$ cat src/rtl/rename_table_pkg.sv
// Shared definitions for the register rename block: architectural/physical
// sizes, tag type and free-list geometry.
package rename_table_pkg;
  localparam int ARCH_REGS = 32;
  localparam int PHYS_TAGS = 64;
  localparam int TAG_W     = $clog2(PHYS_TAGS);
  localparam int AREG_W    = $clog2(ARCH_REGS);
  localparam int SLOTS     = 2;
  // Tags 0..ARCH_REGS-1 start out mapped; the rest start on the free list.
  localparam int FL_DEPTH  = PHYS_TAGS - ARCH_REGS;
  localparam int FL_PTR_W  = $clog2(FL_DEPTH);
  localparam int FL_CNT_W  = FL_PTR_W + 1;

  typedef logic [TAG_W-1:0]  tag_t;
  typedef logic [AREG_W-1:0] areg_t;
endpackage

$ cat src/rtl/rename_table_if.sv
// Rename interface bundle: per-slot queries (q_*), combinational responses
// (r_*, stall), writeback broadcast (cdb_*) and commit release (ret_*).
// master = pipeline side driving queries, slave = the rename table.
interface rename_table_if;
  import rename_table_pkg::*;
  areg_t [SLOTS-1:0] q_rs1, q_rs2, q_rd;
  logic  [SLOTS-1:0] q_rename;
  tag_t  [SLOTS-1:0] r_rs1_tag, r_rs2_tag, r_rd_tag, r_rd_old_tag;
  logic  [SLOTS-1:0] r_rs1_busy, r_rs2_busy;
  logic              stall;
  logic              cdb_valid;
  tag_t              cdb_tag;
  logic  [SLOTS-1:0] ret_valid;
  tag_t  [SLOTS-1:0] ret_tag;

  modport master (output q_rs1, q_rs2, q_rd, q_rename, cdb_valid, cdb_tag, ret_valid, ret_tag,
                  input  r_rs1_tag, r_rs2_tag, r_rd_tag, r_rd_old_tag, r_rs1_busy, r_rs2_busy, stall);
  modport slave  (input  q_rs1, q_rs2, q_rd, q_rename, cdb_valid, cdb_tag, ret_valid, ret_tag,
                  output r_rs1_tag, r_rs2_tag, r_rd_tag, r_rd_old_tag, r_rs1_busy, r_rs2_busy, stall);
endinterface

$ cat src/rtl/rename_table_free_list.sv
// tag_free_list: 2-push / 2-pop circular FIFO of free physical tags.
// Ports: clk, reset_n (async low), flush (sync restore), push_en/push_tag
// (slot 0 written first), pop_n (0..2 tags taken from head), head_tag
// (entries at head and head+1), count (occupancy 0..FL_DEPTH).
module tag_free_list
  import rename_table_pkg::*;
(
  input  logic                clk,
  input  logic                reset_n,
  input  logic                flush,
  input  logic [1:0]          push_en,
  input  tag_t [1:0]          push_tag,
  input  logic [1:0]          pop_n,
  output tag_t [1:0]          head_tag,
  output logic [FL_CNT_W-1:0] count
);
  typedef logic [FL_PTR_W-1:0] ptr_t;

  tag_t [FL_DEPTH-1:0] fifo_q, fifo_d;
  ptr_t                head_q, head_d, tail_q, tail_d, tail1;
  logic [FL_CNT_W-1:0] count_q, count_d;
  logic [1:0]          n_push;

  assign head_tag[0] = fifo_q[head_q];
  assign head_tag[1] = fifo_q[head_q + ptr_t'(1)];
  assign count       = count_q;

  always_comb begin
    n_push  = {1'b0, push_en[0]} + {1'b0, push_en[1]};
    // Slot 1 lands after slot 0 only when slot 0 actually pushed.
    tail1   = tail_q + ptr_t'(push_en[0]);
    fifo_d  = fifo_q;
    if (push_en[0]) fifo_d[tail_q] = push_tag[0];
    if (push_en[1]) fifo_d[tail1]  = push_tag[1];
    // Pointers are FL_PTR_W bits wide, so they wrap modulo FL_DEPTH for free.
    head_d  = head_q + ptr_t'(pop_n);
    tail_d  = tail_q + ptr_t'(n_push);
    count_d = count_q + FL_CNT_W'(n_push) - FL_CNT_W'(pop_n);
    if (flush) begin
      for (int i = 0; i < FL_DEPTH; i++) fifo_d[i] = tag_t'(ARCH_REGS + i);
      head_d  = '0;
      tail_d  = '0;
      count_d = FL_CNT_W'(FL_DEPTH);
    end
  end

  always_ff @(posedge clk or negedge reset_n) begin
    if (!reset_n) begin
      for (int i = 0; i < FL_DEPTH; i++) fifo_q[i] <= tag_t'(ARCH_REGS + i);
      head_q  <= '0;
      tail_q  <= '0;
      count_q <= FL_CNT_W'(FL_DEPTH);
    end else begin
      fifo_q  <= fifo_d;
      head_q  <= head_d;
      tail_q  <= tail_d;
      count_q <= count_d;
    end
  end

  // A full list can never legally receive a released tag.
  a_no_overflow: assert property (@(posedge clk) disable iff (!reset_n)
    !((|push_en) && count_q == FL_CNT_W'(FL_DEPTH)));
  a_no_underflow: assert property (@(posedge clk) disable iff (!reset_n)
    FL_CNT_W'(pop_n) <= count_q);
endmodule

$ cat src/rtl/rename_table.sv
// rename_table: 2-wide register rename map with busy tracking and free list.
// Ports: clk, reset_n (async low), flush (sync restore to reset state),
// rt (rename_table_if.slave): queries in, combinational tags/busy/stall out,
// cdb writeback clears busy, ret_* return tags to the free list.
module rename_table
  import rename_table_pkg::*;
#(
  parameter int ARCH_REGS = rename_table_pkg::ARCH_REGS,
  parameter int PHYS_TAGS = rename_table_pkg::PHYS_TAGS
) (
  input  logic          clk,
  input  logic          reset_n,
  input  logic          flush,
  rename_table_if.slave rt
);
  tag_t                map_q [ARCH_REGS];
  tag_t                map_d [ARCH_REGS];
  logic [PHYS_TAGS-1:0] busy_q, busy_d;

  logic [1:0]          need, push_en, n_need, pop_n;
  logic                stall, alloc;
  tag_t [1:0]          fl_head, new_tag;
  logic [FL_CNT_W-1:0] fl_count;

  // Busy unless this cycle's writeback carries the tag.
  function automatic logic src_busy(input tag_t t, input logic [PHYS_TAGS-1:0] bv,
                                    input logic cv, input tag_t ct);
    return bv[t] && !(cv && ct == t);
  endfunction

  always_comb begin
    for (int s = 0; s < SLOTS; s++) begin
      need[s]    = rt.q_rename[s] && rt.q_rd[s] != '0;
      push_en[s] = !flush && rt.ret_valid[s] && rt.ret_tag[s] != '0;
    end
    n_need = {1'b0, need[0]} + {1'b0, need[1]};
    stall  = !flush && (fl_count < FL_CNT_W'(n_need));
    alloc  = !flush && !stall;
    pop_n  = alloc ? n_need : 2'd0;
    // A lone slot-1 requester still takes the head.
    new_tag[0] = fl_head[0];
    new_tag[1] = need[0] ? fl_head[1] : fl_head[0];
  end

  tag_free_list u_fl (
    .clk      (clk),
    .reset_n  (reset_n),
    .flush    (flush),
    .push_en  (push_en),
    .push_tag (rt.ret_tag),
    .pop_n    (pop_n),
    .head_tag (fl_head),
    .count    (fl_count)
  );

  // Responses
  always_comb begin
    rt.stall        = stall;
    rt.r_rs1_tag    = '0;
    rt.r_rs2_tag    = '0;
    rt.r_rs1_busy   = '0;
    rt.r_rs2_busy   = '0;
    rt.r_rd_tag     = '0;
    rt.r_rd_old_tag = '0;
    for (int s = 0; s < SLOTS; s++) begin
      if (rt.q_rs1[s] != '0) begin
        rt.r_rs1_tag[s]  = map_q[rt.q_rs1[s]];
        rt.r_rs1_busy[s] = src_busy(map_q[rt.q_rs1[s]], busy_q, rt.cdb_valid, rt.cdb_tag);
      end
      if (rt.q_rs2[s] != '0) begin
        rt.r_rs2_tag[s]  = map_q[rt.q_rs2[s]];
        rt.r_rs2_busy[s] = src_busy(map_q[rt.q_rs2[s]], busy_q, rt.cdb_valid, rt.cdb_tag);
      end
      rt.r_rd_tag[s]     = need[s] ? new_tag[s] : '0;
      rt.r_rd_old_tag[s] = map_q[rt.q_rd[s]];
    end
    // Slot 1 sees slot 0's rename as if it were already in the map.
    if (need[0]) begin
      if (rt.q_rs1[1] == rt.q_rd[0]) begin
        rt.r_rs1_tag[1]  = new_tag[0];
        rt.r_rs1_busy[1] = 1'b1;
      end
      if (rt.q_rs2[1] == rt.q_rd[0]) begin
        rt.r_rs2_tag[1]  = new_tag[0];
        rt.r_rs2_busy[1] = 1'b1;
      end
      if (rt.q_rd[1] == rt.q_rd[0]) rt.r_rd_old_tag[1] = new_tag[0];
    end
  end

  // Next state: clear from writeback first so a same-tag allocation wins.
  always_comb begin
    map_d  = map_q;
    busy_d = busy_q;
    if (rt.cdb_valid && rt.cdb_tag != '0) busy_d[rt.cdb_tag] = 1'b0;
    if (alloc) begin
      for (int s = 0; s < SLOTS; s++) begin
        if (need[s]) begin
          map_d[rt.q_rd[s]]   = new_tag[s];
          busy_d[new_tag[s]] = 1'b1;
        end
      end
    end
    if (flush) begin
      for (int i = 0; i < ARCH_REGS; i++) map_d[i] = tag_t'(i);
      busy_d = '0;
    end
  end

  always_ff @(posedge clk or negedge reset_n) begin
    if (!reset_n) begin
      for (int i = 0; i < ARCH_REGS; i++) map_q[i] <= tag_t'(i);
      busy_q <= '0;
    end else begin
      map_q  <= map_d;
      busy_q <= busy_d;
    end
  end
endmodule

$ cat src/flat_wrapper.sv
// flat-port wrapper written by rule: the top's interface ports become plain ports
module rename_table_flat import rename_table_pkg::*;
#(
  parameter int ARCH_REGS = rename_table_pkg::ARCH_REGS,
  parameter int PHYS_TAGS = rename_table_pkg::PHYS_TAGS
)
  (clk, reset_n, flush, rt_q_rs1, rt_q_rs2, rt_q_rd, rt_q_rename, rt_cdb_valid, rt_cdb_tag, rt_ret_valid, rt_ret_tag, rt_r_rs1_tag, rt_r_rs2_tag, rt_r_rd_tag, rt_r_rd_old_tag, rt_r_rs1_busy, rt_r_rs2_busy, rt_stall);
  rename_table_if rt_i ();
  input  logic clk;
  input  logic reset_n;
  input  logic flush;
  input wire logic [$bits(rt_i.q_rs1)-1:0] rt_q_rs1;
  input wire logic [$bits(rt_i.q_rs2)-1:0] rt_q_rs2;
  input wire logic [$bits(rt_i.q_rd)-1:0] rt_q_rd;
  input wire logic [$bits(rt_i.q_rename)-1:0] rt_q_rename;
  input wire logic [$bits(rt_i.cdb_valid)-1:0] rt_cdb_valid;
  input wire logic [$bits(rt_i.cdb_tag)-1:0] rt_cdb_tag;
  input wire logic [$bits(rt_i.ret_valid)-1:0] rt_ret_valid;
  input wire logic [$bits(rt_i.ret_tag)-1:0] rt_ret_tag;
  output wire logic [$bits(rt_i.r_rs1_tag)-1:0] rt_r_rs1_tag;
  output wire logic [$bits(rt_i.r_rs2_tag)-1:0] rt_r_rs2_tag;
  output wire logic [$bits(rt_i.r_rd_tag)-1:0] rt_r_rd_tag;
  output wire logic [$bits(rt_i.r_rd_old_tag)-1:0] rt_r_rd_old_tag;
  output wire logic [$bits(rt_i.r_rs1_busy)-1:0] rt_r_rs1_busy;
  output wire logic [$bits(rt_i.r_rs2_busy)-1:0] rt_r_rs2_busy;
  output wire logic [$bits(rt_i.stall)-1:0] rt_stall;
  assign rt_i.q_rs1 = rt_q_rs1;
  assign rt_i.q_rs2 = rt_q_rs2;
  assign rt_i.q_rd = rt_q_rd;
  assign rt_i.q_rename = rt_q_rename;
  assign rt_i.cdb_valid = rt_cdb_valid;
  assign rt_i.cdb_tag = rt_cdb_tag;
  assign rt_i.ret_valid = rt_ret_valid;
  assign rt_i.ret_tag = rt_ret_tag;
  assign rt_r_rs1_tag = rt_i.r_rs1_tag;
  assign rt_r_rs2_tag = rt_i.r_rs2_tag;
  assign rt_r_rd_tag = rt_i.r_rd_tag;
  assign rt_r_rd_old_tag = rt_i.r_rd_old_tag;
  assign rt_r_rs1_busy = rt_i.r_rs1_busy;
  assign rt_r_rs2_busy = rt_i.r_rs2_busy;
  assign rt_stall = rt_i.stall;
  rename_table #(.ARCH_REGS(ARCH_REGS), .PHYS_TAGS(PHYS_TAGS)) u_core (.clk(clk), .reset_n(reset_n), .flush(flush), .rt(rt_i));
endmodule
$ cat config.mk
export PLATFORM = ihp-sg13g2
export DESIGN_NAME = rename_table_flat
export DESIGN_NICKNAME = d
export VERILOG_FILES = /design/src/rtl/rename_table_pkg.sv /design/src/rtl/rename_table_if.sv /design/src/rtl/rename_table_free_list.sv /design/src/rtl/rename_table.sv /design/src/flat_wrapper.sv
export SDC_FILE = /design/constraint.sdc
export NUM_CORES = 2
export LEC_CHECK = 0
export BUFFER_PORTS_ARGS = -buffer_cell sg13g2_buf_2
export CORE_AREA = 18 18 540 543
export CTS_BUF_LIST = sg13g2_buf_4
export DETAILED_ROUTE_END_ITERATION = 6
export DIE_AREA = 0 0 558 561
export GPL_ROUTABILITY_DRIVEN = 0
export PLACE_DENSITY = 0.43
export SLEW_MARGIN = 20
export SYNTH_ARGS = -nofsm -noshare
export SYNTH_HDL_FRONTEND = slang
export SYNTH_SLANG_ARGS = --single-unit
$ cat constraint.sdc
create_clock -name clk -period 2.8 [get_ports clk]
set_clock_uncertainty 0.2 [all_clocks]
set_input_delay 0.56 -clock clk [delete_from_list [all_inputs] [get_ports clk]]
set_output_delay 0.56 -clock clk [all_outputs]
set_load 0.02 [all_outputs]
# Word-level counts from Yosys, hierarchy flattened
# Cells that the tools add are included.
[word_totals]
wordCells = 245
reg_bits = 464
input_bits = 56
output_inout_bits = 53
[op_classes]
muxes = 87
n_eq_ne = 7
n_lt_le_gt_ge = 25
bitwise_logic = 10
add_sub_neg = 8
reduce_logical = 40
[ops]
columns = ["operator", "n"]
rows = [
  ["$mux W192", 8],
  ["$bwmux W192", 4],
  ["$mux W64", 6],
  ["$bmux W6 S5", 8],
  ["$mux W6", 32],
  ["$or A64 B64 Y64", 2],
  ["$demux W6 S5", 4],
  ["$and A64 B64 Y64", 1],
  ["$not A64 Y64", 1],
  ["$lt A6 B7 Y1 const B", 7],
  ["$ge A6 B6 Y1 const B", 6],
  ["$not A5 Y6", 6],
  ["$reduce_bool A5 Y1", 6],
  ["$bmux W1 S6", 4],
  ["$eq A6 B6 Y1", 4],
  ["$logic_and A1 B1 Y1", 24],
  ["$lt A5 B6 Y1 const B", 4],
  ["$demux W1 S6", 3],
  ["$ge A6 B1 Y1 const B", 3],
  ["$reduce_bool A6 Y1", 3],
  ["$eq A5 B5 Y1", 3],
  ["$mux W1", 15],
  ["$lt A6 B1 Y1 const B", 2],
  ["$add A5 B2 Y5", 2],
  ["other kinds (11)", 19],
]

# Longest topological paths before layout
[logic_depth]
word_depth = 14
depth_mapped = 17
depth_no_buf = 10

# Cells and area by module
# A second synthesis with hierarchy kept.
[hier_totals]
hier_cells = 5220
area_unflattened_um2 = 83497.6
[modules_own_cells]
columns = ["mod", "instances", "cells_each", "seq_area_each_um2", "area_per_inst_um2"]
rows = [
  ["rename_table", 1, 3546, 12541.1, 55556.3],
  ["tag_free_list", 1, 1674, 10189.7, 27941.3],
]

# Worst setup path before layout
# No wires, ideal clock.
[synth_path]
path_kind = "input-to-output"
start = "in rt_q_rs1[0]"
end = "out rt_r_rs1_busy[0]"
cell_stages = 13
path_buffers = 5
arrival_time_ns = 2.238
setup_slack_ns = -0.198
required_ns = 2.040
cell_sequence = "buf_2 -> buf_8 -> buf_4 -> mux4_1 -> mux4_1 -> mux2_1 -> buf_4 -> buf_4 -> mux4_1 -> mux2_1 -> nor2b_1 -> or3_1 -> a21oi_1"
[synth_between]
elab_chain_len = 9
word_cells_on_any_way = 12
classes_between = "eq/ne (1); mux (6); bitwise (1); reduce/logical (4)"
[synth_rtl]
columns = ["element", "line_no", "text"]
rows = [
  ["from (decl)", "flat_wrapper.sv:12", "input wire logic [$bits(rt_i.q_rs1)-1:0] rt_q_rs1;"],
  ["branches (longest 8 deep; another with $not A5 Y6)", "n/a", ""],
  ["$mux W1 *", "rename_table.sv:66", "if (rt.q_rs1[s] != '0) begin"],
  ["to (decl)", "flat_wrapper.sv:24", "output wire logic [$bits(rt_i.r_rs1_busy)-1:0] rt_r_rs1_busy;"],
]
# Every way passes the cells marked *. The select of a mux whose other input is x is not followed.

# Worst setup path after layout
[layout_path]
start = "in rt_q_rs1[5]"
end = "out rt_r_rs1_busy[1]"
[layout_between]
elab_chain_len = 11
word_cells_on_any_way = 15
classes_between = "eq/ne (2); mux (8); bitwise (1); reduce/logical (4)"
[layout_rtl]
columns = ["element", "line_no", "text"]
rows = [
  ["branches (longest 10 deep; another with $not A5 Y6)", "n/a", ""],
  ["$mux W1 *", "rename_table.sv:78", "if (need[0]) begin"],
]
# Marked as above.

==> summary.txt <==
Outcome
  • Outcome: finished, violations left
  • Failing checks: max-fanout violations, negative setup slack

Global route
  • Initial antenna violation count: 2
  • First-pass GRT wire length: 419,000 um
  • Vias in the first global route: 45,300
  • Total track usage: 12.3%
  • Gr ovfl total: 0
  • Largest net degree at the start of global routing: 17

Critical path
  • R2R cell count: 16
  • R2r startpoint: u_core.u_fl.head_q[0]
  • Reg2Reg Capture Point: u_core.map_q[169]
  • Critical path endpoint category: output pin
  • Worst-path maximum fanout: 8
  • CP startpoint kind: primary input
  • Worst Path Class, Setup: in -> out
  • WP data required: 2.04 ns
  • Worst Path Arrival: 2.87 ns
  • Worst R2R Setup Slack: 0.14 ns

Run
  • Max-cap violations: 0

Yosys
  • Syn_nets: 5,313
  • Synth top area cells: dfrbpq_1, mux4_1, o21ai_1
  • Post-synth top area share: 28.0%
  • Syn. warnings: 1
  • Post-synth top area cell: dfrbpq_1
  • Synth cell types: 41
  • Part of the Yosys area used for sequential elements: 28.0%
  • #FFs+latches synth: 464
  • Syn Inst Count: around 5,300
  • Post-Syn Area: just over 80,000 um2
  • Top_reg_cell synth: dfrbpq_1
  • Syn avg cell area: 15.4 um2

Timing
  • RSZ-0062 raised after global routing: true
  • Slew @ Worst Pin: 0.656 ns
  • Final critical-path required period: about 3.6 ns
  • Max-fanout violation count: 1
  • Max-slew violation count: 0
  • Fmax: 0.275 GHz
  • Worst setup margin: -0.831 ns
  • Slew HR: about three quarters
  • Crit share post-route: 130%
  • Setup TNS: -11.44 ns
  • Final setup violation count: 43
  • Final count of hold timing violations: 0

Placement
  • Port Buffers: 108
  • Placed insts: 5,886
  • Setup WS pre-CTS: -0.795 ns
  • Dpl hpwl: 248,000 um

Detailed routing
  • Drt first-iter violations: 3,977
  • Post-DR wirelength/cell: 49.3 um
  • WL Metal4: 20,200 um
  • Metal3 wire length: 144,000 um
  • Final ANT Viol Nets: 0
  • Via/cell ratio: between 7 and 8
  • First-pass iteration count of the detailed router: 5
  • Via count: 46,200
  • DRT Metal2 WL: about 140,000 um
  • DRC viols: 0
  • Post-Route WL: 308,000 um

Clock network
  • TritonCTS clock tree: built
  • CTS Buf Count: 114
  • Max Buffers Root-to-Sink: 3
  • Worst skew pair latency: 0.62 ns
  • Clk Tree Root Cell: buf_4
  • CTS sink cnt: 464
  • Clock transition at path regs: 0.04 ns
  • Htree depth: 4

Worst hold path
  • Hold path startpoint: u_core.map_q[168]
  • Hold Crit Depth: 2
  • Type of the most critical hold path: reg -> reg
  • Hold endpoint: u_core.map_q[168]

Layout
  • Fillcell total: between 15,000 and 20,000
  • Final #Nets: between 6,000 and 7,000
  • Diode count: 0
  • Finished Layout Cells: 6,255
  • Layout cell share with drive strength beyond 1: 20.9%
  • Synthesis-to-layout area growth: 18.3%

Floorplan
  • FP Rows: 138
  • Die Span Y: between 500 and 600 um
  • Placeable Area: 272,000 um2
  • Die width: ~560 um
  • IO Pins: ~110
  • N_taps: 0
  • Effective utilization at floorplan: between 20 and 30%
  • Die area: 313,000 um2

Power and ir drop
  • Standby leakage power: 11,600 nW
  • PD cells: 201 nW/um2
  • Max IR drop VDD: 6.54 mV
stage by stage:
step	hold WS [ns]	instance area (um2)	util, %	total power [mW]
floorplan	0.0732	81300	-	12.6
global placement	0.0897	87500	32.1	14.6
detailed placement	0.0956	87500	32.1	14.6
CTS	0.0270	94200	34.6	19.0
global route	0.0796	96000	35.3	19.9
finish	0.103	96000	35.3	19.3
power breakdown:
| part | switching [mW] | internal (mW) |
|---|---|---|
| Clock | 2.13 | 1.79 |
| Sequential | 0.196 | 9.19 |
| Combinational | 2.85 | 3.13 |
| Total | 5.17 | 14.1 |
cells in the mapped netlist, types with 5 or more instances:
library cell / number
a21o_1: 14
a21oi_1: 257
a21oi_2: 8
a221oi_1: 207
a22oi_1: 265
and2_1: 79
and3_1: 19
and4_1: 9
buf_1: 528
buf_16: 10
buf_2: 210
buf_4: 95
buf_8: 83
dfrbpq_1: 464
inv_1: 297
inv_2: 15
mux2_1: 224
mux4_1: 420
nand2_1: 436
nand2b_1: 41
nand3_1: 53
nand3b_1: 5
nand4_1: 29
nor2_1: 507
nor2_2: 23
nor2b_1: 178
nor3_1: 170
nor4_1: 13
o21ai_1: 486
or2_1: 25
or3_1: 7
xnor2_1: 46
xor2_1: 14
worst max-delay path, stage by stage:
cell	delay [ns]
buf_2	0.14
buf_8	0.15
buf_2	0.16
mux2_1	0.20
a21o_1	0.14
a221oi_1	0.13
a22oi_1	0.17
buf_8	0.12
or2_1	0.12
buf_1	0.07
a221oi_1	0.13
nor4_1	0.09
or2_1	0.12
a221oi_1	0.32
buf_2	0.17
buf_8	0.08
registers in the layout, indices dropped and copies added, names as in the netlist:
register,cells
u_core.map_q,192
u_core.u_fl.fifo_q,192
u_core.u_fl.head_q,5
u_core.u_fl.count,6
u_core.busy_q,64
u_core.u_fl.tail_q,5
routing by layer:
layer / track usage, % / vias up / share of wire, %
Metal1: - / 21300 / -
Metal2: 27.3 / 22600 / 45
Metal5: 0.413 / - / 1.2
Metal3: 21.0 / 2119 / 47
Metal4: 1.30 / 140 / 6.6
placed cells by master, fill, tap and decap left out, drive strengths merged, types with 178 or more instances in the layout:
cell type	Yosys	final
a21oi	265	265
a221oi	207	207
a22oi	265	265
buf	926	1853
dfrbpq	464	464
inv	314	377
mux2	224	224
mux4	420	420
nand2	440	440
nor2	530	530
nor2b	178	178
o21ai	486	486
cell families (layout without fill, tap and decap cells):
| kind of cell | after synthesis | count (layout) | synth area share, % |
|---|---|---|---|
| AO/OA/AOI/OAI | 1237 | 1237 | 15.9 |
| XOR/XNOR | 60 | 60 | 1.07 |
| buffers and inverters | 1240 | 2238 | 13.9 |
| flip-flops | 464 | 464 | 28.0 |
| multiplexers | 644 | 644 | 24.7 |
| AND/OR/NAND/NOR | 1612 | 1612 | 16.4 |
worst max-delay path by stage:
stage                            startpoint          endpoint  slack, ns  depth (start not counted)
final                           rt_q_rs1[5]  rt_r_rs1_busy[1]      -0.83                         16
after global routing      u_core.map_q[152]  rt_r_rs1_busy[1]      -0.99                         13
after CTS                 u_core.map_q[146]  rt_r_rs1_busy[1]      -0.79                         13
after detailed placement        rt_q_rs1[5]  rt_r_rs1_busy[1]      -0.79                         16
after global placement          rt_q_rs1[5]  rt_r_rs1_busy[1]      -0.81                         16
after floorplan                 rt_q_rs2[3]  rt_r_rs2_busy[0]      -0.13                         16
layout make-up:
cell class	count	area (um2)	share of cell area [%]
clock buffers	129	1870	1.95
clock inverters	63	434	0.452
inverters	314	2000	2.08
multi-input cells	3553	47500	49.5
flip-flops and latches	464	23000	23.9
repair buffers	1732	21200	22.1
repair_timing:
item                                    in CTS  in global routing
hold buffers                                 7                  1
endpoints found under the setup margin      70                154
resized for setup                          513                255
hold endpoints to repair                    13                  2
setup buffers                              138                 82
pin swaps                                  100                 91
(Power assumes the default switching activity.)
